<file path="src/rtl/timing_pkg.sv">
// timing_pkg: phase numbering, buffer path codes and D0_D3 source selects for the machine cycle.
package timing_pkg;
    localparam logic [2:0] A1 = 3'd0;
    localparam logic [2:0] A2 = 3'd1;
    localparam logic [2:0] A3 = 3'd2;
    localparam logic [2:0] M1 = 3'd3;
    localparam logic [2:0] M2 = 3'd4;
    localparam logic [2:0] X1 = 3'd5;
    localparam logic [2:0] X2 = 3'd6;
    localparam logic [2:0] X3 = 3'd7;
    localparam logic [1:0] PATH_LOAD    = 2'b00;
    localparam logic [1:0] PATH_DRIVE   = 2'b01;
    localparam logic [1:0] PATH_IDLE    = 2'b10;
    localparam logic [1:0] PATH_CAPTURE = 2'b11;
    localparam logic [1:0] DSEL_PCL = 2'd0;
    localparam logic [1:0] DSEL_PCM = 2'd1;
    localparam logic [1:0] DSEL_PCH = 2'd2;
    localparam logic [1:0] DSEL_ACC = 2'd3;
endpackage

</file>
<file path="src/rtl/phase_counter.sv">
// phase_counter: free-running phase/sub-step counter; exposes next state so outputs can be registered in step.
module phase_counter
    import timing_pkg::*;
(
    input  logic       clk_2,
    input  logic       rst_n,
    output logic [2:0] phase,
    output logic       sub,
    output logic [2:0] phase_nx,
    output logic       sub_nx,
    output logic       last
);
    // X3 + 1 wraps to A1 through the 3-bit overflow
    assign phase_nx = sub ? phase + 3'd1 : phase;
    assign sub_nx   = ~sub;
    assign last     = (phase == X3) && sub;

    always_ff @(posedge clk_2 or negedge rst_n) begin
        if (!rst_n) begin
            phase <= A1;
            sub   <= 1'b0;
        end else begin
            phase <= phase_nx;
            sub   <= sub_nx;
        end
    end
endmodule

</file>
<file path="src/rtl/machine_cycle_timing.sv">
// machine_cycle_timing: 8-phase machine-cycle sequencer for the 4-bit data bus buffer.
// Every output is decoded from the next state and registered, so it lines up with phase/sub.
module machine_cycle_timing
    import timing_pkg::*;
(
    input  logic       clk_2,
    input  logic       rst_n,
    input  logic       io_out,
    input  logic       io_in,
    input  logic       two_word,
    output logic       data_bus_buffer_enable,
    output logic [1:0] data_bus_buffer_path,
    output logic [1:0] d_sel,
    output logic       opr_load,
    output logic       opa_load,
    output logic       arg_load,
    output logic       pc_inc,
    output logic       sync,
    output logic [2:0] phase,
    output logic       second_word
);
    logic       sub, sub_nx, last;
    logic [2:0] phase_nx;
    logic       io_out_q, io_in_q;
    logic       sw_nx, io_out_nx, io_in_nx, samp;
    logic       en_nx;
    logic [1:0] path_nx, dsel_nx;

    phase_counter u_phase_counter (
        .clk_2    (clk_2),
        .rst_n    (rst_n),
        .phase    (phase),
        .sub      (sub),
        .phase_nx (phase_nx),
        .sub_nx   (sub_nx),
        .last     (last)
    );

    // second word never chains into a third
    assign sw_nx     = last ? (two_word & ~second_word) : second_word;
    assign samp      = (phase == X1) && sub;
    assign io_out_nx = samp ? io_out : io_out_q;
    assign io_in_nx  = samp ? io_in : io_in_q;

    always_comb begin
        en_nx   = 1'b1;
        path_nx = PATH_IDLE;
        dsel_nx = DSEL_PCL;
        if (phase_nx <= A3) begin
            en_nx   = 1'b0;
            dsel_nx = phase_nx[1:0];
            path_nx = sub_nx ? PATH_DRIVE : PATH_LOAD;
        end else if (phase_nx == M1 || phase_nx == M2) begin
            en_nx   = 1'b0;
            path_nx = sub_nx ? PATH_CAPTURE : PATH_IDLE;
        end else if (phase_nx == X2 && io_out_nx) begin
            en_nx   = 1'b0;
            dsel_nx = DSEL_ACC;
            path_nx = sub_nx ? PATH_DRIVE : PATH_LOAD;
        end else if (phase_nx == X2 && io_in_nx) begin
            en_nx   = 1'b0;
            path_nx = sub_nx ? PATH_CAPTURE : PATH_IDLE;
        end
    end

    always_ff @(posedge clk_2 or negedge rst_n) begin
        if (!rst_n) begin
            second_word            <= 1'b0;
            io_out_q               <= 1'b0;
            io_in_q                <= 1'b0;
            data_bus_buffer_enable <= 1'b1;
            data_bus_buffer_path   <= PATH_IDLE;
            d_sel                  <= DSEL_PCL;
            opr_load               <= 1'b0;
            opa_load               <= 1'b0;
            arg_load               <= 1'b0;
            pc_inc                 <= 1'b0;
            sync                   <= 1'b0;
        end else begin
            second_word            <= sw_nx;
            io_out_q               <= io_out_nx;
            io_in_q                <= io_in_nx;
            data_bus_buffer_enable <= en_nx;
            data_bus_buffer_path   <= path_nx;
            d_sel                  <= dsel_nx;
            opr_load               <= !sub_nx && phase_nx == M2 && !sw_nx;
            opa_load               <= !sub_nx && phase_nx == X1 && !sw_nx;
            arg_load               <= !sub_nx && (phase_nx == M2 || phase_nx == X1) && sw_nx;
            pc_inc                 <= sub_nx && phase_nx == A3;
            sync                   <= phase_nx == X3;
        end
    end
endmodule

</file>
<file path="config.mk">
export PLATFORM = asap7
export DESIGN_NAME = machine_cycle_timing
export DESIGN_NICKNAME = d
export VERILOG_FILES = /design/src/rtl/timing_pkg.sv /design/src/rtl/phase_counter.sv /design/src/rtl/machine_cycle_timing.sv
export SDC_FILE = /design/constraint.sdc
export NUM_CORES = 1
export LEC_CHECK = 0
export ABC_AREA = 0
export ABC_CLOCK_PERIOD_IN_PS = 310
export BUFFER_PORTS_ARGS = -buffer_cell BUFx4_ASAP7_75t_R
export CORE_MARGIN = 1
export CORE_UTILIZATION = 57
export CORNER = BC
export DETAILED_ROUTE_END_ITERATION = 7
export PLACE_DENSITY = 0.83
export SYNTH_ARGS = -nofsm -noshare
export SYNTH_HDL_FRONTEND = slang
export SYNTH_HIERARCHICAL = 1
export SYNTH_MINIMUM_KEEP_SIZE = 0
export SYNTH_SLANG_ARGS = --single-unit
</file>
<file path="constraint.sdc">
# times in ps, capacitances in fF
create_clock -name clk_2 -period 310 [get_ports clk_2]
set_input_delay 62 -clock clk_2 [delete_from_list [all_inputs] [get_ports clk_2]]
set_output_delay 62 -clock clk_2 [all_outputs]
set_load 2 [all_outputs]
</file>
==> qor.txt, run 1 <==
DR iter-0 viols: 4
RePlAce Congestion: 0.508
Yosys warning total: 33
ys flop type: DFFASRHQNx1
total CTS buffers: 3
unrepaired setup endpoints after global routing: false
Post-route DRC: 0
sequential cell fraction of total power: 51.5%
Synth area leader: DFFASRHQNx1
Crit path buffers/inverters: 2
cts hold-fix bufs: 0
r2r startpoint: u_phase_counter/sub
Slowest-stage cell, CP: DFFASRHQNx1
Slew HR: 81.7%
Synth area leaders: DFFASRHQNx1, INVx1, AND2x2
largest net degree at the start of global routing: 18
library cells used by synthesis: 24
Port Buf Inserts: 18
worst r2r path cells: 6
CTS Buffer Depth: 2
P_int: 0.0000728 W
Syn Inst Count: 84
worst slew pin tran: 58.7 ps
WL/cell: 1.16 µm
Largest regs: u_phase_counter/phase: 3 flops, d_sel: 2 flops, data_bus_buffer_path: 2 flops
cell with the most instances after synthesis: INVx1
Clock transition at path regs: 21 ps
CP delay by family, top: simple AND/OR/NAND/NOR gates
Initial Utilization: 60.1%
Critical Path Max Stage Delay: 67 ps
Max Fclk: 4500 MHz
GR Overflow Total: 0
H-tree lvl count: 1
Top reg by flops: u_phase_counter/phase
Antenna Nets Post-Route: 0
Setup Skew: 2.44 ps
final worst path period need: 222 ps
Final Hold Viols: 0
share of cells above drive strength 1: 28.8%
status: finished clean
max-slew violation count: 0
Final WS setup: 87.7 ps
final net count: 124
hpwl dp: 141 µm
via density per instance: 5.09
total of max-cap violations: 0
Leak: 7.43 nW
Clock Latency Late Sink: 33 ps
Setup Crit Path Kind: flop to flop
CP startpoint kind: flop
first-pass GRT wire length: 291 µm
Total GRT Usage: 5.56%
Setup crit end kind: flop
setup_tns: 0 ps
Tcrit/Tclk final: 71.7%
P&R area growth vs syn: 29.4%
Mapped Area: 11.6 µm²
die width: 6.52 µm
Ports: 19
Die H: 6.52 µm
crit path cell chain: OR3x2 > XNOR2x1 > INVx1 > OR3x1 > OR3x1 > INVx1
crit-path max FO: 10
VDD IR max: 3.11 mV
Yosys reg bits: 17
asr flop ratio synth: 100%
CP required: 330 ps
Worst Path Arrival: 242 ps
Core ar.: 19.4 µm²
# Post-CTS Setup Buffers: 0
Clock power frac: 40.9%
mean area per synthesized cell: 0.139 µm²
Sw Pwr: 0.0000309 W
post_cts resized: 0
Power Dens Cells: 6880 nW/µm²
ant diodes: 0
switching fraction of total power: 29.8%
CTS tree: done
Reg2Reg Setup Slack: 88 ps
max reg flops: 3
total wire length: 174 µm
clock tree sinks: 17
top-area cell type share of the netlist area: 55.4%
die area: 42.5 µm²
CTS root buf: BUFx2
via count: 763
sequential-to-total area share from yosys stat: 55.4%
combinational power share: 7.6%
Hold Crit Class: input port to async pin
vias in the first global route: 692
reg-to-reg endpoint: opr_load
top post-synthesis cells by count: INVx1, DFFASRHQNx1, AND2x2, AND3x1, OR3x1
pre-CTS setup slack: 92.5 ps
Final Setup Violations: 0
Rows: 16
drt first pass iters: 2
-- routing by layer --
layer	GRT usage [%]	routed length, µm
M4	2.80	23
M5	3.79	9
M3	10.8	85
M2	10.2	55
M7	0	0
M6	0	0
-- worst reg2reg max path: cells and delay by family, from the launching register on --
| kind | cells | stage delay, ps |
|---|---|---|
| buffers and inverters | 2 | 31 |
| xor gates and xnor gates | 1 | 23 |
| and+or+nand+nor | 3 | 89 |
| DFF | 1 | 67 |
-- layout by cell type (no fill, tap or decap) --
cell type	n
INVx1	27
BUFx4	18
DFFASRHQNx1	17
TIEHIx1	17
AND2x2	4
AND3x1	4
OR3x1	4
BUFx2	4
NOR2x1	3
NAND2x1	3
OA21x2	3
OAI21x1	2
OR4x1	1
AND5x1	1
AOI21x1	1
AO32x2	1
OA31x2	1
OR2x2	1
AO32x1	1
AO21x1	1
AND4x1	1
OR3x2	1
XOR2x2	1
XNOR2x1	1
-- power by group through the flow --
stage	combinational, W	sequential, W	clock [W]
6_report	0.00000790	0.0000534	0.0000424
5_1_grt	0.00000839	0.0000534	0.0000441
4_1_cts	0.00000788	0.0000534	0.0000421
3_5_place_dp	0.00000788	0.0000550	0
3_3_place_gp	0.00000780	0.0000549	0
2_1_floorplan	0.00000396	0.0000549	0
-- area by class of cell --
class | count | area [µm²]
Fill cell | 108 | 4.30
Timing Repair Buffer | 18 | 1.84
Inverter | 27 | 1.18
Tap cell | 32 | 0.933
Clock buffer | 4 | 0.292
Tie cell | 17 | 0.744
Sequential cell | 17 | 6.44
Multi-Input combinational cell | 35 | 3.63
-- worst max-delay path by stage --
| stage | slack, ps | from | cells after the start | to |
|---|---|---|---|---|
| 6_report | 88 | u_phase_counter/sub | 6 | opr_load |
| 5_1_grt | 81 | u_phase_counter/sub | 6 | opr_load |
| 4_1_cts | 89 | u_phase_counter/sub | 6 | opr_load |
| 3_5_place_dp | 92 | u_phase_counter/sub | 6 | opr_load |
| 3_3_place_gp | 97 | u_phase_counter/sub | 6 | opa_load |
| 2_1_floorplan | 104 | u_phase_counter/sub | 6 | opr_load |
-- cell families after synthesis --
family                    Yosys count  share of synthesized area, %
DFF                                17                          55.4
xor gates and xnor gates            2                          2.88
AOI/OAI and AO/OA                  10                          10.4
and+or+nand+nor                    23                          17.9
other                               2                         0.752
buffers and inverters              30                          12.7
-- metrics by stage --
| stage | hold WS [ps] | cells | power, W | area (µm²) | utilization (%) |
|---|---|---|---|---|---|
| after global routing | 30.1 | 150 | 0.000106 | 15.1 | 77.8 |
| after CTS | 30.4 | 150 | 0.000103 | 15.1 | 77.8 |
| after detailed placement | 45.8 | 146 | 0.0000628 | 14.8 | 76.3 |
| after floorplan | 36.2 | 99 | 0.0000588 | 12.3 | - |
| final | 29.7 | 150 | 0.000104 | 15.1 | 77.8 |
| after global placement | 45.4 | 146 | 0.0000627 | 14.8 | 76.3 |
No activity file was read; power rests on OpenSTA's default activity.
==> run 2, diff against run 1 <==
--- a/config.mk
+++ b/config.mk
@@ -5,14 +5,14 @@
 export SDC_FILE = /design/constraint.sdc
 export NUM_CORES = 1
 export LEC_CHECK = 0
-export ABC_AREA = 0
-export ABC_CLOCK_PERIOD_IN_PS = 310
+export ABC_AREA = 1
+export ABC_CLOCK_PERIOD_IN_PS = 200
 export BUFFER_PORTS_ARGS = -buffer_cell BUFx4_ASAP7_75t_R
 export CORE_MARGIN = 1
-export CORE_UTILIZATION = 57
+export CORE_UTILIZATION = 49
 export CORNER = BC
 export DETAILED_ROUTE_END_ITERATION = 7
-export PLACE_DENSITY = 0.83
+export PLACE_DENSITY = 0.76
 export SYNTH_ARGS = -nofsm -noshare
 export SYNTH_HDL_FRONTEND = slang
 export SYNTH_HIERARCHICAL = 1
==> constraint.sdc (replaced) <==
# times in ps, capacitances in fF
create_clock -name clk_2 -period 200 [get_ports clk_2]
set_input_delay 40 -clock clk_2 [delete_from_list [all_inputs] [get_ports clk_2]]
set_output_delay 40 -clock clk_2 [all_outputs]
set_load 2 [all_outputs]
==> qor.txt, run 2 <==
ys flop type: DFFASRHQNx1
top-area cell type share of the netlist area: 51.8%
Hold Crit Class: input port to async pin
CP required: 220 ps
first-pass GRT wire length: 306 µm
WL/cell: 1.11 µm
total of max-cap violations: 0
CTS Buffer Depth: 2
Setup crit end kind: flop
status: finished clean
via count: 761
Final Hold Viols: 0
top post-synthesis cells by count: DFFASRHQNx1, INVx1, INVx2, NOR2x1
sequential cell fraction of total power: 43.3%
Final Setup Violations: 0
Setup Crit Path Kind: flop to flop
Worst Path Arrival: 211 ps
P_int: 0.000141 W
mean area per synthesized cell: 0.150 µm²
total wire length: 176 µm
Clock Latency Late Sink: 32 ps
via density per instance: 4.79
Mapped Area: 12.5 µm²
Initial Utilization: 51.6%
Fillers: 136
CTS tree: done
clock tree sinks: 17
H-tree lvl count: 1
Largest regs: u_phase_counter/phase: 3 flops, d_sel: 2 flops, data_bus_buffer_path: 2 flops
Power Dens Cells: 11,500 nW/µm²
die area: 49.6 µm²
library cells used by synthesis: 24
RePlAce Congestion: 0.480
Yosys warning total: 33
Tcrit/Tclk final: 95.2%
combinational power share: 7.2%
Ports: 19
commonest cells after routing, fill and taps aside: BUFx4, DFFASRHQNx1, TIEHIx1
Yosys reg bits: 17
hpwl dp: 147 µm
cell with the most instances after synthesis: DFFASRHQNx1
Die H: 7.04 µm
Sequential Area: 6.44 µm²
Synth area leaders: DFFASRHQNx1, INVx1, NAND2x2
asr flop ratio synth: 100%
largest net degree at the start of global routing: 18
Rows: 18
post_cts resized: 0
Syn Inst Count: 83
Slew HR: 84.2%
share of cells above drive strength 1: 39.0%
Top reg by flops: u_phase_counter/phase
max reg flops: 3
Antenna Nets Post-Route: 0
Setup Skew: 2.08 ps
Port Buf Inserts: 18
area of the multi-input gates: 4.53 µm²
CP startpoint kind: flop
commonest non-fill, non-tap cell in the layout: BUFx4
Total GRT Usage: 4.85%
worst slew pin tran: 50.6 ps
design area: 16.7 µm²
P&R area growth vs syn: 34.0%
Core ar.: 24.1 µm²
CTS root buf: BUFx2
setup_tns: 0 ps
final worst path period need: 190 ps
die width: 7.04 µm
Clock transition at path regs: 22 ps
DR iter-0 viols: 18
final net count: 129
placed instance area: 16.1 µm²
Sw Pwr: 0.0000500 W
drt first pass iters: 3
cts hold-fix bufs: 0
Clock power frac: 49.5%
Post-route DRC: 0
Synth area leader: DFFASRHQNx1
switching fraction of total power: 26.2%
ant diodes: 0
unrepaired setup endpoints after global routing: false
sequential-to-total area share from yosys stat: 51.8%
max-slew violation count: 0
crit-path max FO: 6
GR Overflow Total: 0
total CTS buffers: 3
VDD IR max: 4.67 mV
Leak: 8.90 nW
vias in the first global route: 756
Max Fclk: 5250 MHz
-- run 2: cell types whose count changed after synthesis, sizes merged, moves of 4 or more --
cell	previous run	this run
NOR2	3	9
NAND2	3	8
INV	27	23
OR3	5	1
-- run 2: layout make-up --
class / instances / area share [%]
timing repair buffer: 22 / 13.1
tie: 17 / 4.46
inverter: 23 / 7.60
tap: 36 / 6.29
multi-input combinational: 40 / 27.2
clock buffer: 4 / 2.71
sequential: 17 / 38.6
-- run 2: cells by family after synthesis --
kind of cell / count (synthesis) / synth area share, %
DFF: 17 / 51.8
AOI/OAI and AO/OA: 10 / 8.90
buffers and inverters: 24 / 11.1
other: 2 / 0.703
xor gates and xnor gates: 2 / 2.69
and+or+nand+nor: 28 / 24.8
-- run 2: power groups by stage --
| stage | Clock, W | Combinational, W | Sequential [W] |
|---|---|---|---|
| after floorplan | 0 | 0.00000715 | 0.0000851 |
| after global placement | 0 | 0.0000137 | 0.0000851 |
| after detailed placement | 0 | 0.0000138 | 0.0000852 |
| after CTS | 0.0000956 | 0.0000138 | 0.0000827 |
| after global routing | 0.000101 | 0.0000147 | 0.0000827 |
| final | 0.0000947 | 0.0000138 | 0.0000827 |
-- run 2: what timing repair did --
item | CTS | global route
endpoints found under the hold margin | 0 | 0
setup buffers | 0 | 2
setup endpoints to repair | 0 | 2
-- run 2: critical path: stages (launching register included) --
cell         delay, ps
DFFASRHQNx1         57
NOR2x2              19
XOR2x1              26
NAND2x1             21
NOR2x1              16
OAI21x1             16
AND2x2              21
-- run 2: stage by stage --
step                      instances  hold slack [ps]  total power, W  util (%)  setup WS [ps]
after global placement          153             49.2       0.0000988      66.5           9.62
after CTS                       157             7.72        0.000192      68.4           1.96
after floorplan                  98             14.2       0.0000923         -           4.67
after detailed placement        153             49.4       0.0000990      66.5           5.74
final                           159             7.05        0.000191      69.1           9.67
after global routing            159             4.67        0.000199      69.1           4.07
-- run 2: worst paths after layout --
check	startpoint	endpoint	slack, ps	cells after the start
worst max-delay path	u_phase_counter/sub	data_bus_buffer_enable	10	6
worst min-delay path	rst_n	sync	7	1
worst max register to register	u_phase_counter/sub	data_bus_buffer_enable	10	6
worst min register to register	io_in_q	io_in_q	50	3
max in group asynchronous	rst_n	data_bus_buffer_enable	167	1
min in group clk_2	io_out	io_out_q	24	2
-- run 2: per-layer routing --
| layer | global-route usage (%) | wire (µm) |
|---|---|---|
| M2 | 9.88 | 58 |
| M3 | 9.89 | 92 |
| M4 | 1.75 | 16 |
| M5 | 2.30 | 9 |
| M6 | 0 | 0 |
| M7 | 0 | 0 |
==> run 3, diff against run 2 <==
--- a/config.mk
+++ b/config.mk
@@ -15,6 +15,4 @@
 export PLACE_DENSITY = 0.76
 export SYNTH_ARGS = -nofsm -noshare
 export SYNTH_HDL_FRONTEND = slang
-export SYNTH_HIERARCHICAL = 1
-export SYNTH_MINIMUM_KEEP_SIZE = 0
 export SYNTH_SLANG_ARGS = --single-unit
==> constraint.sdc (replaced) <==
# times in ps, capacitances in fF
create_clock -name clk_2 -period 200 [get_ports clk_2]
set_input_delay 10 -clock clk_2 [delete_from_list [all_inputs] [get_ports clk_2]]
set_output_delay 10 -clock clk_2 [all_outputs]
set_load 2 [all_outputs]
==> qor.txt, run 3 <==
status: finished clean
drt first pass iters: 2
setup_tns: 0 ps
Crit path buffers/inverters: 0
Non-Filler Instances: 157
clock tree sinks: 17
total of max-cap violations: 0
Final Setup Violations: 0
Mapped Area: 12.7 µm²
Ports: 19
library cells used by synthesis: 23
largest net degree at the start of global routing: 18
crit path cell chain: NOR2x2 > NAND2x1 > NAND2x1 > OAI21x1 > AND2x4
Clock transition at path regs: 22 ps
sequential cell fraction of total power: 42.8%
cell with the most instances after synthesis: DFFASRHQNx1
Sw Pwr: 0.0000514 W
Power Dens Cells: 11,400 nW/µm²
M3 wire length: 98 µm
Syn Inst Count: 80
top post-synthesis cells by count: DFFASRHQNx1, INVx1, OAI21x1, NAND2x1, NAND2x2
Leak: 8.95 nW
Worst Path Arrival: 206 ps
Synth area leaders: DFFASRHQNx1, INVx1, OAI21x1
Setup crit end kind: flop
max reg flops: 3
Largest regs: u_phase_counter.phase: 3 flops, d_sel: 2 flops, data_bus_buffer_path: 2 flops
Die H: 7.10 µm
asr flop ratio synth: 100%
Rows: 18
total wire length: 191 µm
die area: 50.4 µm²
Top cell by count, worst path: NAND2x1
CP startpoint kind: flop
commonest non-fill, non-tap cell in the layout: BUFx4
ant diodes: 0
Synth area leader: DFFASRHQNx1
Clock Latency Late Sink: 33 ps
Final Hold Viols: 0
Tcrit/Tclk final: 92.4%
Total GRT Usage: 5.13%
CTS Buffer Depth: 2
first-pass GRT wire length: 322 µm
Max Fclk: 5410 MHz
RePlAce Congestion: 0.460
Core ar.: 24.4 µm²
top-area cell type share of the netlist area: 50.6%
worst slew pin tran: 64.9 ps
Yosys reg bits: 17
crit-path max FO: 5
GR Overflow Total: 0
share of cells above drive strength 1: 36.4%
Clock power frac: 49.3%
switching fraction of total power: 26.7%
commonest cells after routing, fill and taps aside: BUFx4, DFFASRHQNx1, TIEHIx1
final net count: 127
CP delay by family, top: simple AND/OR/NAND/NOR gates
CTS tree: done
final worst path period need: 185 ps
Slowest-stage cell, CP: DFFASRHQNx1
VDD IR max: 7.13 mV
Initial Utilization: 52.2%
sequential-to-total area share from yosys stat: 50.6%
Antenna Nets Post-Route: 0
Post-route DRC: 0
Setup Skew: 2.37 ps
combinational power share: 7.9%
P_int: 0.000141 W
placed cell count: 149
Hold Crit Class: input port to flop
utilization after layout: 69.4%
Fillers: 132
Yosys warning total: 1
die width: 7.10 µm
CP required: 221 ps
vias in the first global route: 784
WL/cell: 1.22 µm
H-tree lvl count: 1
via count: 780
M4 WL: 12 µm
Critical Path Max Stage Delay: 65 ps
unrepaired setup endpoints after global routing: false
Final WS setup: 15.1 ps
hpwl dp: 155 µm
CTS root buf: BUFx2
mean area per synthesized cell: 0.159 µm²
DR iter-0 viols: 8
max-slew violation count: 0
total CTS buffers: 3
pre-CTS setup slack: 11.2 ps
ys flop type: DFFASRHQNx1
Slew HR: 79.7%
via density per instance: 4.97
P&R area growth vs syn: 33.0%
post_cts resized: 0
Port Buf Inserts: 18
Setup Crit Path Kind: flop to flop
Top reg by flops: u_phase_counter.phase
Final Total Pwr: 0.000193 W
M2 Wirelength: 67 µm
[run 3: changes by cell type after synthesis, sizes merged, moves of 2 or more]
cell	change
NOR2	-4
NAND3	+3
BUF	+2
INV	-2
OAI21	+2
XOR2	-2
[run 3: cells by family (layout without fill, tap and decap cells)]
family | count (synthesis) | after routing | share of synthesized area, %
and+or+nand+nor | 26 | 26 | 26.2
buffers and inverters | 24 | 49 | 11.9
DFF | 17 | 17 | 50.6
AOI/OAI and AO/OA | 11 | 11 | 9.61
other | 1 | 17 | 0.343
xor gates and xnor gates | 1 | 1 | 1.37
[run 3: final cells by class]
| cell class | instances | area, µm² | share of cell area, % |
|---|---|---|---|
| Timing Repair Buffer | 24 | 2.38 | 14.0 |
| Multi-Input combinational cell | 38 | 4.74 | 28.0 |
| Tie cell | 17 | 0.744 | 4.39 |
| Clock buffer | 4 | 0.452 | 2.67 |
| Tap cell | 36 | 1.05 | 6.20 |
| Sequential cell | 17 | 6.44 | 38.0 |
| Inverter | 21 | 1.14 | 6.71 |
[run 3: worst paths after layout]
check	start	end	cells after the start	slack (ps)
worst max-delay path	u_phase_counter.phase[0]	data_bus_buffer_enable	5	15
worst min-delay path	io_out	io_out_q	3	1
worst max register to register	u_phase_counter.phase[0]	data_bus_buffer_enable	5	15
worst min register to register	u_phase_counter.sub	u_phase_counter.sub	1	46
max in group asynchronous	rst_n	data_bus_buffer_path[1]	3	161
min in group asynchronous	rst_n	second_word	3	8
[run 3: power by group through the flow]
stage | logic [W] | registers [W] | clock network [W]
floorplan | 0.00000709 | 0.0000850 | 0
global placement | 0.0000138 | 0.0000851 | 0
detailed placement | 0.0000139 | 0.0000851 | 0
finish | 0.0000152 | 0.0000826 | 0.0000951
CTS | 0.0000151 | 0.0000826 | 0.0000961
global route | 0.0000162 | 0.0000826 | 0.0000987
[run 3: metal layers]
layer | track usage [%] | part of all wire (%) | vias to the layer above
M1 | - | - | 298
M2 | 9.62 | 35 | 429
M3 | 10.9 | 51 | 36
M4 | 1.67 | 6.3 | 17
M5 | 2.90 | 6.3 | 0
M6 | 0 | 0 | 0
M7 | 0 | 0 | -
[run 3: metrics by stage]
stage / instance area, µm² / hold WS, ps
after global routing: 16.9 / 0.395
after floorplan: 13.4 / -15.8
after detailed placement: 16.1 / 19.7
after global placement: 16.1 / 19.7
final: 16.9 / 1.36
after CTS: 16.8 / 0.562
[run 3: repair_timing]
action                                  CTS  global route
endpoints found under the hold margin    18             0
setup buffers                             0             1
endpoints found under the setup margin    0             1
hold buffers                              3             0
[run 3: tightest hold or removal path, delay by kind of cell]
family                 cells  cell delay [ps]
AND/OR/NAND/NOR            2               22
buffers and inverters      1               16
